[src/rtl/logic_unit_issue_queue.sv]
// Issue-side front end for the 32-bit bitwise gate bank: evaluates one logic op per
// accepted request and queues result/tag/flags in an in-order FIFO for writeback.
module logic_unit_issue_queue #(
    parameter int WIDTH = 32,
    parameter int DEPTH = 4,
    parameter int TAG_W = 4
) (
    input  logic                     clk,
    input  logic                     rst_n,
    input  logic                     in_valid,
    output logic                     in_ready,
    input  logic [2:0]               in_op,
    input  logic [WIDTH-1:0]         in_a,
    input  logic [WIDTH-1:0]         in_b,
    input  logic [TAG_W-1:0]         in_tag,
    output logic                     out_valid,
    input  logic                     out_ready,
    output logic [WIDTH-1:0]         out_y,
    output logic [TAG_W-1:0]         out_tag,
    output logic                     out_zero,
    output logic                     out_err,
    output logic [$clog2(DEPTH):0]   count
);

    localparam int PW = $clog2(DEPTH);
    localparam int CW = PW + 1;
    localparam logic [CW-1:0] FULL = CW'(DEPTH);

    localparam logic [2:0] OP_AND  = 3'd0;
    localparam logic [2:0] OP_OR   = 3'd1;
    localparam logic [2:0] OP_XOR  = 3'd2;
    localparam logic [2:0] OP_NOT  = 3'd3;
    localparam logic [2:0] OP_NAND = 3'd4;
    localparam logic [2:0] OP_NOR  = 3'd5;

    logic [WIDTH-1:0] y_mem    [DEPTH];
    logic [TAG_W-1:0] tag_mem  [DEPTH];
    logic             zero_mem [DEPTH];
    logic             err_mem  [DEPTH];

    logic [PW-1:0] wr_ptr_q, wr_ptr_d;
    logic [PW-1:0] rd_ptr_q, rd_ptr_d;
    logic [CW-1:0] count_q, count_d;
    logic          live_q;

    logic             push;
    logic             pop;
    logic [WIDTH-1:0] res_y;
    logic             res_err;
    logic             res_zero;

    always_comb begin
        res_y   = '0;
        res_err = 1'b0;
        case (in_op)
            OP_AND:  res_y = in_a & in_b;
            OP_OR:   res_y = in_a | in_b;
            OP_XOR:  res_y = in_a ^ in_b;
            OP_NOT:  res_y = ~in_a;
            OP_NAND: res_y = ~(in_a & in_b);
            OP_NOR:  res_y = ~(in_a | in_b);
            default: res_err = 1'b1;
        endcase
        res_zero = (res_y == '0);
    end

    // live_q keeps in_ready low until the first clock edge after reset release.
    assign in_ready  = live_q && (count_q != FULL);
    assign out_valid = (count_q != '0);
    assign push      = in_valid && in_ready;
    assign pop       = out_valid && out_ready;
    assign count     = count_q;

    always_comb begin
        wr_ptr_d = wr_ptr_q;
        rd_ptr_d = rd_ptr_q;
        count_d  = count_q;
        if (push) begin
            wr_ptr_d = wr_ptr_q + PW'(1);
        end
        if (pop) begin
            rd_ptr_d = rd_ptr_q + PW'(1);
        end
        case ({push, pop})
            2'b10:   count_d = count_q + CW'(1);
            2'b01:   count_d = count_q - CW'(1);
            default: count_d = count_q;
        endcase
    end

    always_ff @(posedge clk or negedge rst_n) begin
        if (!rst_n) begin
            wr_ptr_q <= '0;
            rd_ptr_q <= '0;
            count_q  <= '0;
            live_q   <= 1'b0;
        end else begin
            wr_ptr_q <= wr_ptr_d;
            rd_ptr_q <= rd_ptr_d;
            count_q  <= count_d;
            live_q   <= 1'b1;
        end
    end

    // Storage needs no reset: the head is masked to zero whenever the FIFO is empty.
    always_ff @(posedge clk) begin
        if (push) begin
            y_mem[wr_ptr_q]    <= res_y;
            tag_mem[wr_ptr_q]  <= in_tag;
            zero_mem[wr_ptr_q] <= res_zero;
            err_mem[wr_ptr_q]  <= res_err;
        end
    end

    always_comb begin
        out_y    = '0;
        out_tag  = '0;
        out_zero = 1'b0;
        out_err  = 1'b0;
        if (out_valid) begin
            out_y    = y_mem[rd_ptr_q];
            out_tag  = tag_mem[rd_ptr_q];
            out_zero = zero_mem[rd_ptr_q];
            out_err  = err_mem[rd_ptr_q];
        end
    end

endmodule

[config.mk]
export PLATFORM = ihp-sg13g2
export DESIGN_NAME = logic_unit_issue_queue
export DESIGN_NICKNAME = d
export VERILOG_FILES = /design/src/rtl/logic_unit_issue_queue.sv
export SDC_FILE = /design/constraint.sdc
export NUM_CORES = 1
export LEC_CHECK = 0
export BUFFER_PORTS_ARGS = -buffer_cell sg13g2_buf_2
export CAP_MARGIN = 20
export CORE_AREA = 30 30 226 229
export DETAILED_ROUTE_END_ITERATION = 10
export DIE_AREA = 0 0 256 259
export REMOVE_ABC_BUFFERS = 1
export SLEW_MARGIN = 20
export SYNTH_ARGS = -nofsm -noshare
export SYNTH_HDL_FRONTEND = slang
export SYNTH_SLANG_ARGS = --single-unit
[constraint.sdc]
create_clock -name clk -period 1.43 [get_ports clk]
set_clock_uncertainty 0.05 [all_clocks]
set_input_delay 0.0715 -clock clk [delete_from_list [all_inputs] [get_ports clk]]
set_output_delay 0.0715 -clock clk [all_outputs]
set_load 0.05 [all_outputs]
======== After elaboration in Yosys (flattened, before gate mapping) ========
Memory sizes are Yosys's and may differ from the RTL's.
Cells that the tools add are included.
operators by class
  reductions and logical operators ........ 8
  add/subtract/negate cells ............... 4
  bitwise operators ....................... 6
  equal/unequal tests ..................... 8
  multiplexer cells ....................... 9
operators with widths
  cell                   number
  $pmux W32 S6           1
  $not A32 Y32           3
  $and A32 B32 Y32       1
  $logic_not A32 Y1      1
  $mux W32               1
  $or A32 B32 Y32        1
  $xor A32 B32 Y32       1
  $eq A3 B2 Y1 const B   2
  $eq A3 B3 Y1 const B   2
  $pmux W3 S2            1
  $reduce_or A6 Y1       1
  $mux W1                5
  $add A2 B1 Y2 const B  2
  $mux W4                1
  $add A3 B1 Y3 const B  1
  $eq A3 B1 Y1 const B   1
  $logic_and A1 B1 Y1    3
  $logic_not A3 Y1       1
  $ne A3 B3 Y1 const B   1
  $reduce_bool A3 Y1     1
  $sub A3 B1 Y3 const B  1
  $eq A2 B1 Y1 const B   1
  $eq A2 B2 Y1 const B   1
  $reduce_bool A2 Y1     1
storage, ports and cells
  memories ................................ 4
  RAM bits ................................ 152
  output and inout port bits .............. 43
  input bits .............................. 75
  logic and storage cells ................. 43
  bits in registers ....................... 8
memory list
  memory    words  bits a word  rd ports  clocked after memory_dff  write ports  RTL line  source
  y_mem     4      32           1         0                         1            36        logic [WIDTH-1:0] y_mem [DEPTH];
  tag_mem   4      4            1         0                         1            37        logic [TAG_W-1:0] tag_mem [DEPTH];
  err_mem   4      1            1         0                         1            39        logic err_mem [DEPTH];
  zero_mem  4      1            1         0                         1            38        logic zero_mem [DEPTH];

======== Depth between registers and ports, before layout ========
Gate-level depths: netlist of the first run.
  depth in word-level cells ............... 5
  depth in mapped cells ................... 10
  depth with buffers taken out ............ 7

======== Worst setup path before layout of the first run ========
No wires, ideal clock.
  path kind ............................... reg-to-reg
  start point ............................. register count_q[0], in the netlist count[0]
  end point ............................... memory tag_mem[2][2]
  period minus slack after synthesis ...... 1.818 ns
  library setup time ...................... 0.118 ns
  slack ................................... -0.388 ns
  data required time ...................... 1.262 ns
  cell stages (with the launch flop) ...... 10
  buffers on the path ..................... 3
  arrival time ............................ 1.650 ns
  cell sequence ........................... dfrbpq_1 buf_2 nor2b_1 a21oi_1 nand2_1 nor2_1 nand2_1 buf_2 buf_2 mux2_1
between the ends
  cells in the longest elaborated chain, start to end .. 5
ends and longest elaborated chain
  what                           RTL line  source
  start: declaration             43        logic [CW-1:0] count_q, count_d;
  start signal: assignment       100       count_q <= count_d;
  $ne A3 B3 Y1                   68        assign in_ready = live_q && (count_q != FULL);
  $logic_and A1 B1 Y1            68
  net in_ready                   11        output logic in_ready,
  $logic_and A1 B1 Y1            70        assign push = in_valid && in_ready;
  $mux W1                        107       if (push) begin
  $mux W1 (not written as such)  109       tag_mem[wr_ptr_q] <= in_tag;
  end: declaration               37
The timed path passes the listed nets, and every way through them passes these cells.

======== Worst setup path after layout of the first run ========
  start point ............................. register rd_ptr_q[0]
  end point ............................... output port out_y[28]
between the ends
  cells in the longest elaborated chain, start to end .. 2
ends and longest elaborated chain
  what                      RTL line  source
  start: declaration        42        logic [PW-1:0] rd_ptr_q, rd_ptr_d;
  start signal: assignment  99        rd_ptr_q <= rd_ptr_d;
  $mem_v2 Z4 W32            -
  $mux W32                  120       if (out_valid) begin
  end: declaration          18        output logic [WIDTH-1:0] out_y,
No other way between the ends.

==> results.json, run 1 <==
{
  "crit_path_end_kind": "output port",
  "max_slew_margin_pct": 92.31,
  "cts.clk_slew.worst_paths_ns": 0.03,
  "tapCellCount": 0,
  "syn_to_final_growth_pct": 33.01,
  "grt_pass1_vias": 8156,
  "synth_area_per_cell_um2": 17.04,
  "drtIter0Drc": 415,
  "critPathMaxStageDelay_ns": 0.26,
  "synth-seq-cells": 160,
  "clk_latency_ns": 0.36,
  "overflow": 0,
  "syn_area_um2": 16720,
  "cts_sinks": 160,
  "cts_buffer_depth": 3,
  "p_leak_nw": 1181,
  "num_vias": 8032,
  "drc": 0,
  "power.density_nw_per_um2": 1036,
  "period_share_pct": 95.41,
  "portBuffers": 117,
  "ios": 118,
  "finalSetupViolations": 0,
  "crit_arrival_ns": 1.24,
  "path_class": "register to output port",
  "grt_start_max_net_pins": 17,
  "dieArea_um2": 66300,
  "die_h_um": 259,
  "slowest_stage": "mux4_1",
  "root_buffer": "buf_8",
  "hold_path_depth": 5,
  "final_util_pct": 57.91,
  "worst_hold_slack_ns": 0.1560,
  "hp-start": "in_op[2]",
  "grt_use_total_pct": 7.496,
  "path_cells": "buf_4 > mux4_1 > and2_1 > buf_2",
  "core_um2": 38400,
  "tritoncts": "done",
  "crit_required_ns": 1.31,
  "rsz0062_at_grt": "true",
  "wl_per_cell_um": 26.78,
  "globalplace.congestion": 0.5353,
  "cp-start-kind": "register",
  "die_x_um": 256,
  "synth_top_area_share_pct": 46.88,
  "antenna_found_initial": 0,
  "critPathMaxFanout": 8,
  "worstRegToRegCells": 9,
  "yosysTopAreaCell": "dfrbpq_1",
  "status": "finished with violations",
  "dr.pass1.iters": 4,
  "crit_start": "rd_ptr_q[0]$_DFFE_PN0P_",
  "wl_metal2_um": 20300,
  "hpwl_um": 30030,
  "wl_metal3_um": 16240,
  "timing.fmax_mhz": 733.0,
  "maxCapViolCount": 0,
  "ir_drop_mv": 16.61,
  "place_ws_ns": -0.4107,
  "cts_buffers": 49,
  "initial_core_util_pct": 43.54,
  "fp-row-count": 52,
  "fin_ws_ns": 0.06566,
  "ys_seq_area_share_pct": 46.88,
  "reg2reg_from": "count[2]$_DFFE_PN0P_",
  "nNetsFinal": 1481,
  "min_period_ns": 1.364,
  "diodes": 0,
  "vias_per_cell": 5.721,
  "synth_flop_cell": "dfrbpq_1",
  "grt_pass1_wl_um": 57060,
  "wl_metal4_um": 1059,
  "tightestPinTransition_ns": 0.1927,
  "syn_inst": 981,
  "postRouteAntennaNets": 0,
  "hold_violations": 0,
  "synth_cell_types": 31,
  "cts_max_level": 5,
  "wl_um": 37600,
  "slew_violations": 0,
  "drive_above_1_share_pct": 19.87,
  "worst_hold_path_type": "input pin to register",
  "yosys-top-cells-area": "dfrbpq_1 47%, o21ai_1 9.1%, mux4_1 8.7%",
  "violations": "fanout limit",
  "yosysWarnings": 1,
  "drv_fanout": 1
}
kinds of logic (layout without fill, tap and decap cells):
family	after synthesis	count (layout)	share of synthesized area [%]
compound gates	301	301	17.42
xor+xnor	38	38	3.299
buf+inv	111	382	6.403
flops	160	160	46.88
mux	54	54	10.40
other cells	1	153	0.04341
simple gates	316	316	15.55
critical path: cells and delay by family (launching register included):
family,cells,cell delay (ns)
buffers and inverters,2,0.32
muxes,1,0.26
DFF,1,0.22
and+or+nand+nor,1,0.08
layout make-up:
| cell class | count | area, um2 |
|---|---|---|
| fill | 2029 | 16160 |
| tie | 153 | 1110 |
| timing repair buffer | 330 | 3917 |
| clock buffer | 49 | 1504 |
| multi-input combinational | 709 | 7844 |
| inverter | 3 | 18.14 |
| sequential | 160 | 7845 |
cells in the mapped netlist (3+ instances only):
| cell type | n |
|---|---|
| o21ai_1 | 168 |
| dfrbpq_1 | 160 |
| nand2_1 | 110 |
| and2_1 | 72 |
| buf_1 | 70 |
| a21oi_1 | 68 |
| nor2_1 | 68 |
| mux4_1 | 38 |
| nor2b_1 | 35 |
| xor2_1 | 33 |
| a22oi_1 | 32 |
| a21o_1 | 30 |
| buf_2 | 23 |
| nand4_1 | 17 |
| mux2_1 | 16 |
| buf_4 | 9 |
| xnor2_1 | 5 |
| buf_16 | 3 |
| buf_8 | 3 |
| inv_1 | 3 |
| nor3_1 | 3 |
| nor4_1 | 3 |
state kept, by name, summed over array words and instances (netlist names):
name,cells
live_q,1
y_mem,128
rd_ptr_q,2
zero_mem,4
wr_ptr_q,2
tag_mem,16
err_mem,4
count,3
where the power goes:
part	internal (W)	switching, W
combinational	0.00442	0.00413
sequential	0.00895	0.000732
clock	0.00331	0.00150
total	0.0167	0.00636
final timing paths:
kind                                            to  slack, ns
max                                      out_y[28]       0.07
min                         y_mem[0][18]$_DFFE_PP_       0.16
max reg2reg                tag_mem[1][3]$_DFFE_PP_       0.09
min reg2reg                 y_mem[2][22]$_DFFE_PP_       0.23
max in group asynchronous         live_q$_DFF_PN0_       1.03
min in group asynchronous     count[1]$_DFFE_PN0P_       0.28
stage by stage:
step                setup TNS (ns)  cell area (um2)  instances  total power, W
global placement            -1.221            19820       1334         0.01693
finish                           0            22240       1404         0.02304
floorplan                  -235.11            16770       1025         0.01484
detailed placement          -4.446            19830       1335         0.01709
global route               -0.2389            22240       1404         0.02415
CTS                      -0.002833            21690       1392         0.02236
placed cells by master (no fill, tap or decap), drive strengths merged:
cell	netlist	final
nor4	4	4
mux4	38	38
and2	72	72
buf	108	372
inv	3	3
a22oi	32	32
nand2b	2	2
nor2	68	68
a21o	32	32
nor3	3	3
o21ai	168	168
xnor2	5	5
nand2	110	110
dfrbpq	160	160
dlygate4sd3	0	7
nand3	2	2
or3	1	1
a221oi	1	1
tiehi	1	153
xor2	33	33
a21oi	68	68
mux2	16	16
nand4	17	17
nor2b	36	36
or2	1	1
per-layer routing:
| metal | vias to the layer above | part of all wire, % | global-route usage [%] |
|---|---|---|---|
| Metal5 | - | 0 | 0 |
| Metal3 | 167 | 43 | 11.95 |
| Metal2 | 3598 | 54 | 18.63 |
| Metal4 | 0 | 2.8 | 0.1122 |
| Metal1 | 4267 | - | - |
timing repair:
action / in CTS / in global routing
hold endpoints to repair: 31 / 0
hold buffers: 7 / 0
setup buffers: 1 / 12
setup endpoints to repair: 56 / 94
pin swaps: 2 / 11
resized for setup: 45 / 66
No activity file was read; power rests on OpenSTA's default activity.
==> run 2, diff against run 1 <==
--- a/config.mk
+++ b/config.mk
@@ -5,11 +5,11 @@
 export SDC_FILE = /design/constraint.sdc
 export NUM_CORES = 1
 export LEC_CHECK = 0
+export ABC_AREA = 1
 export BUFFER_PORTS_ARGS = -buffer_cell sg13g2_buf_2
-export CAP_MARGIN = 20
-export CORE_AREA = 30 30 226 229
+export CORE_AREA = 30 30 229 232
 export DETAILED_ROUTE_END_ITERATION = 10
-export DIE_AREA = 0 0 256 259
+export DIE_AREA = 0 0 259 262
 export REMOVE_ABC_BUFFERS = 1
 export SLEW_MARGIN = 20
 export SYNTH_ARGS = -nofsm -noshare
==> results.json, run 2 <==
{
  "critPathMaxFanout": 8,
  "maxCapViolCount": 0,
  "final_cell_area_um2": 23960,
  "tns_ns": 0,
  "synth-simple-area-share_pct": 25.27,
  "seq_area_um2": 7842,
  "status": "finished with violations",
  "mostFrequentLayoutCells": "215 x nor2_1, 207 x a21oi_1, 158 x dfrbpq_1, 153 x tiehi, 112 x buf_8",
  "metal4_usage_pct": 0.09480,
  "finalSetupViolations": 0,
  "synth_xor_xnor_area_share_pct": 0.4122,
  "drv_fanout": 1,
  "rsz0062_at_grt": "true",
  "ir_drop_mv": 25.89,
  "yosysTopAreaCell": "dfrbpq_1",
  "synth.mux.area_fraction_pct": 0.8243,
  "final_util_pct": 60.17,
  "crit_arrival_ns": 1.29,
  "crit_required_ns": 1.31,
  "metal3_usage_pct": 12.57,
  "drtIter0Drc": 408,
  "ys_seq_area_share_pct": 44.51,
  "syn_area_um2": 17610,
  "grt_start_max_net_pins": 17,
  "regToRegEndpoint": "y_mem[1][25]$_DFFE_PP_",
  "reg2reg_from": "count[0]$_DFFE_PN0P_",
  "cts_buffer_depth": 3,
  "cts.clk_slew.worst_paths_ns": 0.03,
  "placed_area_um2": 20510,
  "grt_pass1_wl_um": 62990,
  "timing.fmax_mhz": 706.2,
  "wl_um": 42500,
  "wl_per_cell_um": 24.67,
  "total_power_w": 0.02560,
  "die_x_um": 259,
  "synth_top_cells_by_count": "275 x a21oi_1, 216 x nor2_1, 160 x dfrbpq_1",
  "die_h_um": 262,
  "violations": "fanout limit",
  "dieArea_um2": 67860,
  "fillers": 2156,
  "core_um2": 39810,
  "vias_per_cell": 5.428,
  "antenna_found_initial": 0,
  "diodes": 0,
  "multiInputGateArea_um2": 8412,
  "clk_latency_ns": 0.37,
  "dr.pass1.iters": 4,
  "largest_reg_flops": 128,
  "crit_start": "rd_ptr_q[0]$_DFFE_PN0P_",
  "synth_flop_cell": "dfrbpq_1",
  "hp-start": "in_op[1]",
  "worstRegToRegCells": 9,
  "yosysWarnings": 1,
  "path_class": "register to output port",
  "portBuffers": 117,
  "r2r_slack_ns": 0.09,
  "synth-seq-cells": 160,
  "final_cells": 1723,
  "max_slew_margin_pct": 90.58,
  "hold_violations": 0,
  "grt-busiest-layer": "Metal2",
  "numPlacedInstances": 1645,
  "crit_path_end_kind": "output port",
  "num_vias": 9352,
  "tritoncts": "done",
  "yosys-top-cells-area": "dfrbpq_1 45%, a21oi_1 14%, nor2_1 8.9%",
  "hpwl_um": 33070,
  "cp-start-kind": "register",
  "nNetsFinal": 1800,
  "period_share_pct": 99.02,
  "slew_violations": 0,
  "grtUsagemetal2_pct": 20.26,
  "synth_comb_area_leader": "simple AND/OR/NAND/NOR gates",
  "synth_most_common_cell": "a21oi_1",
  "cts_sinks": 160,
  "layout_commonest_cell": "nor2_1",
  "cts_buffers": 49,
  "tightestPinTransition_ns": 0.2361,
  "ios": 118,
  "synth_cell_types": 30,
  "holdPathEnd": "err_mem[3]$_DFFE_PP_",
  "hold_path_depth": 4,
  "tapCellCount": 0,
  "globalplace.congestion": 0.5186,
  "worst_hold_path_type": "input pin to register",
  "min_period_ns": 1.416,
  "p_leak_nw": 1178,
  "cts_max_level": 5,
  "synth_area_per_cell_um2": 13.81,
  "overflow": 0,
  "syn_to_final_growth_pct": 36.04,
  "synth-compound-area-share_pct": 18.94,
  "synth_top_area_share_pct": 44.51,
  "drc": 0,
  "grt_use_total_pct": 8.048,
  "root_buffer": "buf_8",
  "power.density_nw_per_um2": 1069,
  "top_regs": "y_mem (128), tag_mem (16)",
  "grt_pass1_vias": 9220,
  "initial_core_util_pct": 44.23,
  "syn_inst": 1275,
  "fp-row-count": 53,
  "postRouteAntennaNets": 0,
  "drive_above_1_share_pct": 24.84,
  "regMostFlops": "y_mem"
}
## run 2: changes by cell type in the layout (fill, tap and decap cells not counted), sizes merged, moves of 19 or more
cell / previous run / this run
nand2b: 2 / 64
nand2: 110 / 129
a21o: 32 / 0
a22oi: 32 / 2
mux4: 38 / 0
o21ai: 168 / 87
a21oi: 68 / 277
xor2: 33 / 1
nand3: 2 / 44
and2: 72 / 0
inv: 3 / 117
nor2: 68 / 258
## run 2: layer usage
metal / wire [um] / share of wire, % / vias up
Metal1: - / - / 4990
Metal5: 0 / 0 / -
Metal2: 23310 / 55 / 4166
Metal4: 1186 / 2.8 / 0
Metal3: 18010 / 42 / 196
## run 2: worst max path at each step
stage                         endpoint  cells past startpoint
6_report                     out_y[21]                      7
5_1_grt                      out_y[30]                      7
4_1_cts                     out_tag[0]                      7
3_5_place_dp     zero_mem[3]$_DFFE_PP_                     14
3_3_place_gp    y_mem[3][19]$_DFFE_PP_                     10
2_1_floorplan  tag_mem[0][0]$_DFFE_PP_                      5
## run 2: critical path, cell delays in order (launching register included)
cell and delay [ns]:
dfrbpq_2 0.27, inv_8 0.07, buf_16 0.10, buf_4 0.10
a21oi_1 0.08, o21ai_1 0.11, a21oi_2 0.10, buf_8 0.10
## run 2: timing repair
item / 4_1_cts / 5_1_grt
hold endpoints to repair: 29 / 0
pin swaps: 6 / 39
setup endpoints to repair: 38 / 132
setup buffers: 3 / 19
gates resized for setup: 137 / 119
hold buffers: 8 / 0
## run 2: power by group
| part | internal, W | switching (W) |
|---|---|---|
| registers | 0.00898 | 0.000753 |
| clock network | 0.00332 | 0.00156 |
| logic | 0.00503 | 0.00596 |
| total | 0.0173 | 0.00827 |
## run 2: logic make-up after synthesis
kind of cell / count (synthesis)
compound gates: 366
buf+inv: 200
xor+xnor: 5
mux: 8
flops: 160
simple gates: 535
other cells: 1
## run 2: per-stage QoR
step                hold slack (ns)  worst slack [ns]
global route                0.05371          -0.08958
CTS                         0.02899          -0.04397
detailed placement           0.2150         0.0004258
finish                      0.04675           0.01399
global placement             0.2120           0.02861
floorplan                    0.1185            -2.314
## run 2: area by class of cell
class | count | share of cell area, %
repair buffers | 330 | 18.28
clock buffers | 49 | 6.279
flip-flops and latches | 160 | 32.74
multi-input cells | 914 | 35.11
tie cells | 153 | 4.635
inverters | 117 | 2.961
